==> src/rtl/pb_event_if.sv <==
// ---------------------------------------------------------------------------
// pb_event_if -- CPU data-bus bundle for the push-button event peripheral.
//
// Signals:
//   addr [7:0]  CPU address
//   din  [7:0]  CPU write data
//   we          write strobe, one cycle per write
//   re          read strobe, one cycle per read
//   out  [7:0]  read data from the peripheral (8'h00 when not addressed)
//
// Modports:
//   master -- CPU side, drives addr/din/we/re and receives out
//   slave  -- peripheral side, receives addr/din/we/re and drives out
// ---------------------------------------------------------------------------
interface pb_event_if;
   logic [7:0] addr;
   logic [7:0] din;
   logic       we;
   logic       re;
   logic [7:0] out;

   modport master (output addr, output din, output we, output re, input out);
   modport slave  (input addr, input din, input we, input re, output out);
endinterface

==> src/rtl/pb_event.sv <==
// ---------------------------------------------------------------------------
// pb_event -- push-button edge detector with an 8-entry event FIFO,
// sticky pending flags, interrupt mask and overflow flag.
//
// Ports:
//   clk         sole clock, rising edge
//   rst         synchronous active-high reset
//   state [4:0] debounced button levels, 1 = pressed
//   bus         pb_event_if.slave CPU bus (addr, din, we, re -> out)
//   irq         registered interrupt request, active-high
//
// Register map:
//   0xF9  R: {3'b0, pending}         W: write-1-to-clear pending
//   0xFA  R: FIFO head (0 if empty)  re pops the head
//   0xFB  R: {ovf, full, empty, 1'b0, count}   W: din[7]=1 clears ovf
//   0xFC  R/W: interrupt mask, bits 4:0
//
// Configuration macro:
//   PB_EVENT_RELEASE_EN -- when defined, release edges are queued and
//   pushed as events with bit7 set; otherwise only presses are reported.
// ---------------------------------------------------------------------------
module pb_event (
   input  logic       clk,
   input  logic       rst,
   input  logic [4:0] state,
   pb_event_if.slave  bus,
   output logic       irq
);

   localparam logic [7:0] ADDR_PEND = 8'hF9;
   localparam logic [7:0] ADDR_FIFO = 8'hFA;
   localparam logic [7:0] ADDR_STAT = 8'hFB;
   localparam logic [7:0] ADDR_MASK = 8'hFC;

   logic [4:0] prev_q, prev_d;
   logic [4:0] pending_q, pending_d;
   logic [4:0] press_q, press_d;
   logic [4:0] mask_q, mask_d;
   logic [7:0] mem_q [8];
   logic [7:0] mem_d [8];
   logic [2:0] wr_ptr_q, wr_ptr_d;
   logic [2:0] rd_ptr_q, rd_ptr_d;
   logic [3:0] count_q, count_d;
   logic       ovf_q, ovf_d;
   logic       irq_q, irq_d;
`ifdef PB_EVENT_RELEASE_EN
   logic [4:0] rel_q, rel_d;
`endif

   logic [4:0] press_edge_s;
   logic [4:0] sel_press_s;
   logic [4:0] sel_rel_s;
   logic       found_s;
   logic       is_rel_s;
   logic [2:0] sel_idx_s;
   logic [7:0] entry_s;
   logic       full_s;
   logic       empty_s;
   logic       pop_s;
   logic       push_ok_s;
   logic       ovf_set_s;
   logic [4:0] w1c_s;
   logic       ovf_clr_s;

   assign full_s  = (count_q == 4'd8);
   assign empty_s = (count_q == 4'd0);

   // Pick one queued event: lowest press index first, then lowest release.
   always_comb begin
      sel_press_s = 5'b00000;
      sel_rel_s   = 5'b00000;
      found_s     = 1'b0;
      is_rel_s    = 1'b0;
      sel_idx_s   = 3'd0;
      for (int i = 0; i < 5; i++) begin
         sel_press_s[i] = press_q[i] & ~found_s;
         sel_idx_s      = sel_press_s[i] ? 3'(i) : sel_idx_s;
         found_s        = found_s | press_q[i];
      end
`ifdef PB_EVENT_RELEASE_EN
      for (int i = 0; i < 5; i++) begin
         sel_rel_s[i] = rel_q[i] & ~found_s;
         sel_idx_s    = sel_rel_s[i] ? 3'(i) : sel_idx_s;
         is_rel_s     = is_rel_s | sel_rel_s[i];
         found_s      = found_s | rel_q[i];
      end
`endif
      entry_s = {is_rel_s, 1'b1, 3'b000, sel_idx_s};
   end

   // Next-state logic for edges, flags, queues and the FIFO.
   always_comb begin
      press_edge_s = state & ~prev_q;
      prev_d       = state;
      pop_s        = bus.re && (bus.addr == ADDR_FIFO) && !empty_s;
      // A full FIFO still accepts a push when a pop frees the head slot.
      push_ok_s    = found_s && (!full_s || pop_s);
      ovf_set_s    = found_s && full_s && !pop_s;
      w1c_s        = (bus.we && (bus.addr == ADDR_PEND)) ? bus.din[4:0] : 5'b00000;
      ovf_clr_s    = bus.we && (bus.addr == ADDR_STAT) && bus.din[7];

      pending_d = (pending_q & ~w1c_s) | press_edge_s;
      press_d   = (press_q & ~sel_press_s) | press_edge_s;
`ifdef PB_EVENT_RELEASE_EN
      rel_d     = (rel_q & ~sel_rel_s) | (~state & prev_q);
`endif
      mask_d    = (bus.we && (bus.addr == ADDR_MASK)) ? bus.din[4:0] : mask_q;
      ovf_d     = (ovf_q & ~ovf_clr_s) | ovf_set_s;
      irq_d     = (|(pending_q & mask_q)) | ovf_q;

      mem_d = mem_q;
      if (push_ok_s) begin
         mem_d[wr_ptr_q] = entry_s;
      end else begin
         mem_d[wr_ptr_q] = mem_q[wr_ptr_q];
      end
      wr_ptr_d = push_ok_s ? (wr_ptr_q + 3'd1) : wr_ptr_q;
      rd_ptr_d = pop_s ? (rd_ptr_q + 3'd1) : rd_ptr_q;

      case ({push_ok_s, pop_s})
         2'b10:   count_d = count_q + 4'd1;
         2'b01:   count_d = count_q - 4'd1;
         default: count_d = count_q;
      endcase
   end

   // Read-data decode; zero outside the peripheral's window.
   always_comb begin
      case (bus.addr)
         ADDR_PEND: bus.out = {3'b000, pending_q};
         ADDR_FIFO: bus.out = empty_s ? 8'h00 : mem_q[rd_ptr_q];
         ADDR_STAT: bus.out = {ovf_q, full_s, empty_s, 1'b0, count_q};
         ADDR_MASK: bus.out = {3'b000, mask_q};
         default:   bus.out = 8'h00;
      endcase
   end

   // State registers with synchronous reset.
   always_ff @(posedge clk) begin
      if (rst) begin
         prev_q    <= 5'b00000;
         pending_q <= 5'b00000;
         press_q   <= 5'b00000;
`ifdef PB_EVENT_RELEASE_EN
         rel_q     <= 5'b00000;
`endif
         mask_q    <= 5'b00000;
         wr_ptr_q  <= 3'd0;
         rd_ptr_q  <= 3'd0;
         count_q   <= 4'd0;
         ovf_q     <= 1'b0;
         irq_q     <= 1'b0;
         for (int i = 0; i < 8; i++) begin
            mem_q[i] <= 8'h00;
         end
      end else begin
         prev_q    <= prev_d;
         pending_q <= pending_d;
         press_q   <= press_d;
`ifdef PB_EVENT_RELEASE_EN
         rel_q     <= rel_d;
`endif
         mask_q    <= mask_d;
         wr_ptr_q  <= wr_ptr_d;
         rd_ptr_q  <= rd_ptr_d;
         count_q   <= count_d;
         ovf_q     <= ovf_d;
         irq_q     <= irq_d;
         mem_q     <= mem_d;
      end
   end

   assign irq = irq_q;

endmodule

==> src/flat_wrapper.sv <==
// flat-port wrapper written by rule: the top's interface ports become plain ports
module pb_event_flat 
  (clk, rst, state, irq, bus_addr, bus_din, bus_we, bus_re, bus_out);
  pb_event_if bus_i ();
  input  logic clk;
  input  logic rst;
  input  logic [4:0] state;
  output logic irq;
  input wire logic [$bits(bus_i.addr)-1:0] bus_addr;
  input wire logic [$bits(bus_i.din)-1:0] bus_din;
  input wire logic [$bits(bus_i.we)-1:0] bus_we;
  input wire logic [$bits(bus_i.re)-1:0] bus_re;
  output wire logic [$bits(bus_i.out)-1:0] bus_out;
  assign bus_i.addr = bus_addr;
  assign bus_i.din = bus_din;
  assign bus_i.we = bus_we;
  assign bus_i.re = bus_re;
  assign bus_out = bus_i.out;
  pb_event u_core (.clk(clk), .rst(rst), .state(state), .bus(bus_i), .irq(irq));
endmodule
==> config.mk <==
export PLATFORM = ihp-sg13g2
export DESIGN_NAME = pb_event_flat
export DESIGN_NICKNAME = d
export VERILOG_FILES = /design/src/rtl/pb_event_if.sv /design/src/rtl/pb_event.sv /design/src/flat_wrapper.sv
export SDC_FILE = /design/constraint.sdc
export NUM_CORES = 1
export LEC_CHECK = 0
export BUFFER_PORTS_ARGS = -buffer_cell sg13g2_buf_2
export CORE_MARGIN = 25
export CORE_UTILIZATION = 55
export CTS_CLUSTER_DIAMETER = 40
export DETAILED_ROUTE_END_ITERATION = 10
export PLACE_DENSITY_LB_ADDON = 0.08
export SLEW_MARGIN = 20
export SYNTH_ARGS = -nofsm -noshare
export SYNTH_HDL_FRONTEND = slang
export SYNTH_SLANG_ARGS = --single-unit
==> constraint.sdc <==
create_clock -name clk -period 1.8 [get_ports clk]
set_clock_uncertainty 0.05 [all_clocks]
set_input_delay 0.18 -clock clk [delete_from_list [all_inputs] [get_ports clk]]
set_output_delay 0.18 -clock clk [all_outputs]
set_load 0.01 [all_outputs]
==> flow_summary.yaml, run 1 <==
floorplan:
  die_w_um: 186
  placementRows: 35
  floorplan.core_area_um2: 17800
  tapCellCount: 0
  die_height_um: 186
  floorplan.die_area_um2: 34400
  initial_core_util: 0.566
  i_o_pins: 34
sta:
  grt_setup_unrepaired: "no"
  timing_hold_violations_final: 0
  fmax_mhz: 605
  final_period_utilization: 0.919
  drv_fanout: 1
  maxSlewViolCount: 0
  totalNegativeSetupSlack_ns: 0
  timing.max_slew.rel_slack: 0.812
  fin_crit_ns: 1.65
  timing.final.setup_violations: 0
  timing_worst_slew_pin_value_ns: 0.470
global_route:
  overflow: 0
  largest_net_degree_at_the_start_of_global_routing: 17
  first_global_vias: 4797
  number_of_antenna_violations_at_the_first_check_in_global_routing: 0
  groute.usage.overall: 0.0830
  wire_length_of_the_first_global_routing_pass_um: 32200
cells_and_area:
  finalInstanceArea_um2: 11600
  number_of_diodes_added_for_antenna_fixing: 0
  synthToLayoutAreaGrowth_pct: 14.4
  final_cell_count_no_fill: 744
  drive_gt1_frac: 0.0927
  final_nets: 771
  fin_util: 0.648
detailed_routing:
  wl_per_cell_um: 27.7
  ant_nets: 0
  dr.first_iter.drc_count: 279
  drcViolationCount: 0
  routed-via-count: 4718
  first_pass_iters: 4
  via_per_inst: 6.34
  wire_length_reported_by_the_detailed_router_um: 20600
logic_synthesis:
  synth_area_leader_cell: "sg13g2_dfrbpq_1"
  synthDistinctLibCells: 36
  synth_top_cell_area_share: 0.466
  yosysWarningCount: 1
  synth_top_cells_by_area: "sg13g2_dfrbpq_1 47%, sg13g2_mux4_1 9.1%, sg13g2_a21oi_1 6.2%, sg13g2_o21ai_1 4.7%, sg13g2_nand3_1 3.9%"
  post_synthesis_sequential_element_count: 96
  synthCells: 586
  synth.yosys.seq_area_share: 0.466
  synth_area_um2: 10100
  syn_avg_cell_area_um2: 17.2
  commonest_register_cell_after_synthesis: "sg13g2_dfrbpq_1"
place:
  io_buffers: 31
  placement_cell_area_um2: 11000
  dpl.cell_count: 718
  detailed_place_hpwl_um: 15400
  place.gp.congestion: 0.536
power:
  intPower_w: 0.00390
  switching_power_w: 0.000925
  pwr-share-seq: 0.630
  pwr-share-comb: 0.123
  clkPwrFrac: 0.247
  worst_ir_drop_on_vdd_mv: 3.41
  switching_share: 0.192
  powerDensity_nw_per_um2: 418
  leakagePower_nw: 442
clock_tree:
  clk_path_buf_depth: 2
  clk-insertion-delay-late_ns: 0.34
  h_tree_lvls: 4
  path_clk_slew_ns: 0.04
  cts.sink_count: 96
  cts_made_buffers: 17
  tritoncts_clock_tree: "done"
  ctsRootBufferMaster: "sg13g2_buf_4"
worst_setup_path:
  path_class: "flip-flop to output pin"
  critPathLaunchType: "flip-flop"
  crit_slowest_cell: "sg13g2_mux4_1"
  critical-path-max-stage-delay_ns: 0.25
  worstSetupEndpointType: "output pin"
  crit_arrival_ns: 1.42
  crit_path_cell_trace: "buf_4 -> mux4_1 -> nor2b_1 -> a21oi_1 -> o21ai_1 -> buf_2"
  critPathMaxFanout: 6
  cp.required_ns: 1.57
min_path:
  hold_path.class: "primary input to flip-flop"
status:
  violations: "max-fanout violations"
  status: "complete, but fails checks"
job:
  maxCapViolations: 0
[final timing paths]
path	start	to	slack, ns	cells after the start
worst max-delay path	u_core.rd_ptr_q[0]	bus_out[7]	0.15	6
worst min-delay path	bus_din[2]	u_core.mask_q[2]	0.07	3
worst max register to register	u_core.press_q[0]	u_core.mem_q[45]	0.18	8
worst min register to register	u_core.prev_q[0]	u_core.press_q[0]	0.20	1
[placed cells by master (no fill, tap or decap), drive strengths merged]
master	instances
tiehi	96
o21ai	52
and3	2
a21oi	71
nand3	43
nand3b	11
nor3	4
nor4	9
nor2b	28
nand4	5
mux4	24
dfrbpq	96
buf	110
a21o	1
a221oi	6
nand2b	10
or3	1
and2	14
nor2	34
or2	3
inv	17
mux2	21
xnor2	2
and4	5
or4	1
nand2	50
dlygate4sd3	7
a22oi	19
xor2	2
[synthesized netlist by cell type (all sizes together), types with 6 or more instances]
| cell type | number |
|---|---|
| a21oi | 71 |
| a221oi | 6 |
| a22oi | 19 |
| and2 | 14 |
| buf | 54 |
| dfrbpq | 96 |
| inv | 17 |
| mux2 | 21 |
| mux4 | 24 |
| nand2 | 50 |
| nand2b | 10 |
| nand3 | 43 |
| nand3b | 11 |
| nor2 | 34 |
| nor2b | 28 |
| nor4 | 9 |
| o21ai | 52 |
[critical path, delay by kind of cell (launching register included)]
kind | cells | cell delay, ns
compound gates | 2 | 0.25
buf+inv | 2 | 0.28
flops | 1 | 0.24
simple gates | 1 | 0.08
mux | 1 | 0.25
[final cells by class]
| class | instances | area [um2] |
|---|---|---|
| Tie cell | 96 | 697 |
| Timing Repair Buffer | 100 | 891 |
| Inverter | 17 | 92.5 |
| Sequential cell | 96 | 4700 |
| Fill cell | 926 | 6290 |
| Clock buffer | 17 | 392 |
| Multi-Input combinational cell | 418 | 4780 |
[cell families (layout without fill, tap and decap cells)]
family                    after synthesis  in the layout  share of synthesized area
AOI/OAI and AO/OA                     149            149                      0.142
xor gates and xnor gates                4              4                    0.00575
buffers and inverters                  71            134                     0.0607
DFF                                    96             96                      0.466
muxes                                  45             45                      0.128
other                                   1             96                   0.000718
and+or+nand+nor                       220            220                      0.197
[metrics by stage]
step,hold WS [ns],power (W),setup WS (ns)
2_1_floorplan,0.172,0.00349,0.549
3_3_place_gp,0.197,0.00363,0.234
3_5_place_dp,0.201,0.00364,0.213
4_1_cts,0.0456,0.00484,0.0333
5_1_grt,0.0448,0.00500,0.000753
6_report,0.0660,0.00483,0.147
[per-layer routing]
| metal | wire [um] | up-vias | share of wire | track usage |
|---|---|---|---|---|
| Metal5 | 70 | - | 0.0034 | 0 |
| Metal4 | 782 | 7 | 0.038 | 0.00237 |
| Metal3 | 9160 | 114 | 0.44 | 0.132 |
| Metal2 | 10600 | 2185 | 0.51 | 0.206 |
| Metal1 | - | 2412 | - | - |
[power groups by stage]
stage          Combinational [W]  Clock [W]  Sequential (W)
2_1_floorplan           0.000446          0         0.00305
3_3_place_gp            0.000563          0         0.00307
3_5_place_dp            0.000574          0         0.00307
4_1_cts                 0.000586    0.00122         0.00304
5_1_grt                 0.000651    0.00130         0.00305
6_report                0.000594    0.00119         0.00304
[what timing repair did]
action / in CTS / in global routing
endpoints found under the setup margin: 8 / 5
hold buffers: 7 / 0
endpoints found under the hold margin: 11 / 0
gates cloned: 0 / 0
pin swaps: 1 / 0
resized for setup: 1 / 2
setup buffers: 2 / 0
[registers in the layout, indices dropped and copies added, names as in the netlist]
name / cells
u_core.press_q: 5
u_core.wr_ptr_q: 3
u_core.rd_ptr_q: 3
u_core.mem_q: 64
u_core.irq: 1
u_core.mask_q: 5
u_core.pending_q: 5
u_core.count_q: 4
u_core.prev_q: 5
u_core.ovf_q: 1
(Power assumes the default switching activity.)
==> inputs of run 2 (changes only) <==
--- a/config.mk
+++ b/config.mk
@@ -10,7 +10,7 @@
 export CORE_UTILIZATION = 55
 export CTS_CLUSTER_DIAMETER = 40
 export DETAILED_ROUTE_END_ITERATION = 10
-export PLACE_DENSITY_LB_ADDON = 0.08
+export PLACE_DENSITY = 0.75
 export SLEW_MARGIN = 20
 export SYNTH_ARGS = -nofsm -noshare
 export SYNTH_HDL_FRONTEND = slang
==> run 2 against run 1 <==
Compared with the run above:
- critical endpoint is now bus_out[6]
- combinational power is 2% higher
- largest cell class unchanged
- worst hold slack better by 0.0075 ns
- flip-flop and latch count stayed put
- critical path depth is 1 higher
- the flow still finishes with violations (max-fanout violations)
==> flow_summary.yaml, run 2 (same netlist as run 1, synthesis figures left out) <==
status:
  violations: "max-fanout violations"
  status: "complete, but fails checks"
cells_and_area:
  n_fill_cell: 892
  top_library_cells_by_usage_in_the_layout_fill_and_taps_aside: "96 x sg13g2_tiehi, 95 x sg13g2_dfrbpq_1, 69 x sg13g2_a21oi_1"
  final_nets: 774
  synthToLayoutAreaGrowth_pct: 14.8
  number_of_diodes_added_for_antenna_fixing: 0
  final_cell_count_no_fill: 747
  multi_input_area_um2: 4780
  mostFrequentLayoutCell: "sg13g2_tiehi"
  fin_util: 0.650
  finalInstanceArea_um2: 11600
  ff_latch_area_um2: 4700
  largest_reg_flops: 64
  drive_gt1_frac: 0.0897
  largest-register: "u_core.mem_q"
clock_tree:
  clk-insertion-delay-late_ns: 0.34
  cts_made_buffers: 17
  ctsRootBufferMaster: "sg13g2_buf_4"
  path_clk_slew_ns: 0.04
  tritoncts_clock_tree: "done"
  h_tree_lvls: 4
  cts.sink_count: 96
  clk_path_buf_depth: 2
power:
  clkPwrFrac: 0.245
  pwr-share-comb: 0.125
  powerDensity_nw_per_um2: 416
  leakagePower_nw: 445
  pwr-share-seq: 0.630
  intPower_w: 0.00392
  switching_power_w: 0.000913
  switching_share: 0.189
  worst_ir_drop_on_vdd_mv: 14.5
detailed_routing:
  via_per_inst: 6.58
  wire_length_reported_by_the_detailed_router_um: 20800
  drcViolationCount: 0
  wl_per_cell_um: 27.8
  routedLengthmetal2_um: 10600
  wl_metal3_um: 8880
  routed-via-count: 4918
  ant_nets: 0
  dr.first_iter.drc_count: 379
  routed-wl-metal4_um: 1310
  first_pass_iters: 4
sta:
  fmax_mhz: 598
  timing.max_slew.rel_slack: 0.791
  drv_fanout: 1
  timing.final.setup_violations: 0
  timing_hold_violations_final: 0
  fin_crit_ns: 1.67
  maxSlewViolCount: 0
  setup_slack_ns: 0.129
  final_period_utilization: 0.929
  timing_worst_slew_pin_value_ns: 0.524
global_route:
  global_route.peak_usage_layer: "Metal2"
  groute.usage.overall: 0.0832
  globalRoutemetal2Util: 0.215
  global_route_track_usage_on_metal4: 0.00658
  first_global_vias: 4842
  overflow: 0
  globalRoutemetal3Util: 0.122
  wire_length_of_the_first_global_routing_pass_um: 32400
  largest_net_degree_at_the_start_of_global_routing: 17
  number_of_antenna_violations_at_the_first_check_in_global_routing: 0
worst_setup_path:
  critPathMaxFanout: 8
  worst_r2r_endpoint: "u_core.mem_q[37]"
  reg2reg_setup_slack_ns: 0.16
  cp.required_ns: 1.57
  r2r-start: "u_core.wr_ptr_q[1]"
  critical-path-max-stage-delay_ns: 0.31
  critPathLaunchType: "flip-flop"
  path_class: "flip-flop to output pin"
  worstSetupEndpointType: "output pin"
  crit_slowest_cell: "sg13g2_nor4_1"
  crit_path_cell_trace: "buf_1 -> nor4_1 -> nor4_2 -> nand2b_2 -> buf_4 -> o21ai_1 -> buf_2"
  timing.reg2reg.worst_path_depth: 6
  crit_arrival_ns: 1.44
floorplan:
  initial_core_util: 0.566
  placementRows: 35
  i_o_pins: 34
  tapCellCount: 0
  floorplan.core_area_um2: 17800
  die_height_um: 186
  die_w_um: 186
  floorplan.die_area_um2: 34400
place:
  place.gp.congestion: 0.540
  io_buffers: 31
  dp_worst_setup_slack_ns: 0.191
  placement_cell_area_um2: 11100
  dpl.cell_count: 722
  detailed_place_hpwl_um: 15900
min_path:
  holdPathEnd: "u_core.mask_q[3]"
  worst_hold_startpoint: "bus_din[3]"
  hold_path.class: "primary input to flip-flop"
  min_path_cells: 3
job:
  maxCapViolations: 0
## run 2: area by class of cell
type	count	area share
multi-input cells	418	0.412
flip-flops and latches	96	0.406
inverters	17	0.00798
repair buffers	103	0.0802
clock buffers	17	0.0338
tie cells	96	0.0601
## run 2: worst max-delay path: cells and delay by family, from the launching register on
family	cells	cell delay, ns
buffers and inverters	3	0.35
and+or+nand+nor	3	0.47
DFF	1	0.19
AOI/OAI and AO/OA	1	0.09
## run 2: how the worst max path moves through the flow
stage                       startpoint                to  cells past startpoint
global route         u_core.count_q[0]        bus_out[6]                      7
global placement     u_core.press_q[0]   u_core.mem_q[7]                      8
detailed placement   u_core.press_q[1]  u_core.mem_q[55]                      8
floorplan           u_core.rd_ptr_q[0]        bus_out[6]                      5
finish               u_core.count_q[0]        bus_out[6]                      7
CTS                  u_core.count_q[0]        bus_out[6]                      6
## run 2: timing repair
item,in CTS,in global routing
hold buffers,7,0
endpoints found under the setup margin,4,8
gates resized for setup,1,3
setup buffers,0,1
endpoints found under the hold margin,6,0
## run 2: per-layer routing
layer,vias up,part of all wire
Metal5,-,0
Metal1,2419,-
Metal3,213,0.43
Metal4,0,0.063
Metal2,2286,0.51
## run 2: through the flow
stage                     hold WS [ns]  total power [W]  TNS [ns]
after detailed placement         0.202          0.00365         0
after global placement           0.195          0.00363         0
after CTS                       0.0587          0.00484         0
final                           0.0736          0.00483         0
after floorplan                  0.172          0.00349         0
after global routing            0.0459          0.00500  -0.00572
## run 2: power groups by stage
stage                     sequential (W)  combinational [W]  clock, W
after floorplan                  0.00305           0.000446         0
after global placement           0.00307           0.000567         0
after detailed placement         0.00307           0.000581         0
after CTS                        0.00304           0.000593   0.00121
after global routing             0.00305           0.000660   0.00129
final                            0.00304           0.000604   0.00118
==> inputs of run 3 (changes only) <==
==> constraint.sdc (replaced) <==
create_clock -name clk -period 1.8 [get_ports clk]
set_clock_uncertainty 0.05 [all_clocks]
set_input_delay 0.36 -clock clk [delete_from_list [all_inputs] [get_ports clk]]
set_output_delay 0.36 -clock clk [all_outputs]
set_load 0.01 [all_outputs]
==> run 3 against run 2 <==
Compared with the run above:
- non-clock buffer count is 6 lower
- register-to-register slack hardly changed
- die area stayed put
- clock-buffer cell count stayed put
- critical endpoint is now bus_out[3]
- the run still ends with max-fanout violations unresolved
- worst hold slack better by 0.054 ns
==> flow_summary.yaml, run 3 (same netlist as run 1, synthesis figures left out) <==
global_route:
  globalRoutemetal3Util: 0.124
  groute.usage.overall: 0.0821
  wire_length_of_the_first_global_routing_pass_um: 32100
  first_global_vias: 4739
  number_of_antenna_violations_at_the_first_check_in_global_routing: 0
  global_route_track_usage_on_metal4: 0.00237
  overflow: 0
  largest_net_degree_at_the_start_of_global_routing: 17
  global_route.peak_usage_layer: "Metal2"
  globalRoutemetal2Util: 0.213
cells_and_area:
  largest_reg_flops: 64
  multi_input_area_um2: 4820
  ff_latch_area_um2: 4710
  number_of_diodes_added_for_antenna_fixing: 0
  top_library_cells_by_usage_in_the_layout_fill_and_taps_aside: "96 x sg13g2_tiehi, 93 x sg13g2_dfrbpq_1, 64 x sg13g2_a21oi_1"
  fin_util: 0.647
  final_nets: 768
  n_fill_cell: 888
  synthToLayoutAreaGrowth_pct: 14.4
  largest-register: "u_core.mem_q"
  mostFrequentLayoutCell: "sg13g2_tiehi"
  drive_gt1_frac: 0.111
clock_tree:
  clk_path_buf_depth: 2
  h_tree_lvls: 4
  path_clk_slew_ns: 0.04
  ctsRootBufferMaster: "sg13g2_buf_4"
  cts_made_buffers: 17
  clk-insertion-delay-late_ns: 0.34
  cts_hold_buffers: 0
  tritoncts_clock_tree: "done"
  cts.sink_count: 96
sta:
  totalNegativeSetupSlack_ns: 0
  fmax_mhz: 584
  timing_hold_violations_final: 0
  timing_worst_slew_pin_value_ns: 0.539
  setup_slack_ns: 0.0879
  fin_crit_ns: 1.71
  timing.max_slew.rel_slack: 0.785
  final_period_utilization: 0.951
  grt_setup_unrepaired: "no"
  drv_fanout: 1
  timing.final.setup_violations: 0
  hold_ws_ns: 0.128
  maxSlewViolCount: 0
power:
  switching_share: 0.192
  total_power_w: 0.00483
  intPower_w: 0.00391
  clkPwrFrac: 0.248
  leakagePower_nw: 448
  pwr-share-seq: 0.630
  switching_power_w: 0.000929
  worst_ir_drop_on_vdd_mv: 3.56
  powerDensity_nw_per_um2: 418
  pwr-share-comb: 0.122
detailed_routing:
  drcViolationCount: 0
  wl_per_cell_um: 27.6
  ant_nets: 0
  dr.first_iter.drc_count: 365
  wire_length_reported_by_the_detailed_router_um: 20500
  first_pass_iters: 5
  via_per_inst: 6.58
  routed-via-count: 4876
floorplan:
  floorplan.core_area_um2: 17800
  initial_core_util: 0.566
  tapCellCount: 0
  floorplan.die_area_um2: 34400
  die_height_um: 186
  placementRows: 35
  i_o_pins: 34
  die_w_um: 186
worst_setup_path:
  r2r-start: "u_core.press_q[1]"
  setup.worst_path.start: "u_core.rd_ptr_q[0]"
  crit_arrival_ns: 1.30
  reg2reg_setup_slack_ns: 0.16
  critPathLaunchType: "flip-flop"
  timing.reg2reg.worst_path_depth: 7
  cp.required_ns: 1.39
  worst_r2r_endpoint: "u_core.mem_q[63]"
  timing.critical_path.to: "bus_out[3]"
  worstSetupEndpointType: "output pin"
  path_class: "flip-flop to output pin"
  critPathMaxFanout: 8
place:
  place.gp.congestion: 0.545
  detailed_place_hpwl_um: 15700
  dp_worst_setup_slack_ns: 0.0526
  io_buffers: 31
job:
  maxCapViolations: 0
status:
  status: "complete, but fails checks"
  violations: "max-fanout violations"
min_path:
  hold_path.class: "primary input to flip-flop"
==> run 3: cell count changes in the layout (fill, tap and decap cells not counted), sizes merged <==
cell / previous run / this run
dlygate4sd3: 7 / 0
buf: 113 / 114
==> run 3: final cells by class <==
class | instances | share of cell area
multi-input cells | 418 | 0.417
flip-flops and latches | 96 | 0.408
repair buffers | 97 | 0.0732
tie cells | 96 | 0.0603
clock buffers | 17 | 0.0339
inverters | 17 | 0.00801
==> run 3: worst min path at each step <==
stage                     start                 to  slack, ns  cells past startpoint
6_report               state[3]   u_core.prev_q[3]       0.13                      2
5_1_grt                state[1]   u_core.prev_q[1]       0.10                      2
4_1_cts                state[4]   u_core.prev_q[4]       0.12                      2
3_5_place_dp   u_core.prev_q[0]  u_core.press_q[0]       0.19                      1
3_3_place_gp   u_core.prev_q[0]  u_core.press_q[0]       0.19                      1
2_1_floorplan  u_core.prev_q[0]  u_core.press_q[0]       0.17                      1
==> run 3: critical path: stages (launching register included) <==
cell             delay [ns]
sg13g2_dfrbpq_2        0.20
sg13g2_buf_8           0.10
sg13g2_mux4_1          0.22
sg13g2_nor2b_1         0.13
sg13g2_a21oi_2         0.07
sg13g2_o21ai_1         0.12
sg13g2_buf_2           0.11
==> run 3: power by group through the flow <==
stage | sequential, W | clock [W] | combinational, W
detailed placement | 0.00307 | 0 | 0.000572
global route | 0.00305 | 0.00130 | 0.000642
global placement | 0.00307 | 0 | 0.000558
CTS | 0.00304 | 0.00122 | 0.000575
floorplan | 0.00305 | 0 | 0.000446
finish | 0.00304 | 0.00120 | 0.000589
==> run 3: metrics by stage <==
step,std cells,instance area [um2]
detailed placement,722,11100
global route,741,11600
global placement,722,11100
finish,741,11600
floorplan,681,10800
CTS,741,11500
==> run 3: repair_timing <==
item | CTS | global route
pin swaps | 0 | 0
resized for setup | 4 | 11
setup buffers | 2 | 0
hold endpoints to repair | 0 | 0
endpoints found under the setup margin | 7 | 10
==> run 3: routing by layer <==
| metal | share of wire | up-vias | wire length [um] |
|---|---|---|---|
| Metal5 | 0.0016 | - | 32 |
| Metal4 | 0.062 | 3 | 1280 |
| Metal3 | 0.43 | 199 | 8910 |
| Metal2 | 0.50 | 2265 | 10300 |
| Metal1 | - | 2409 | - |
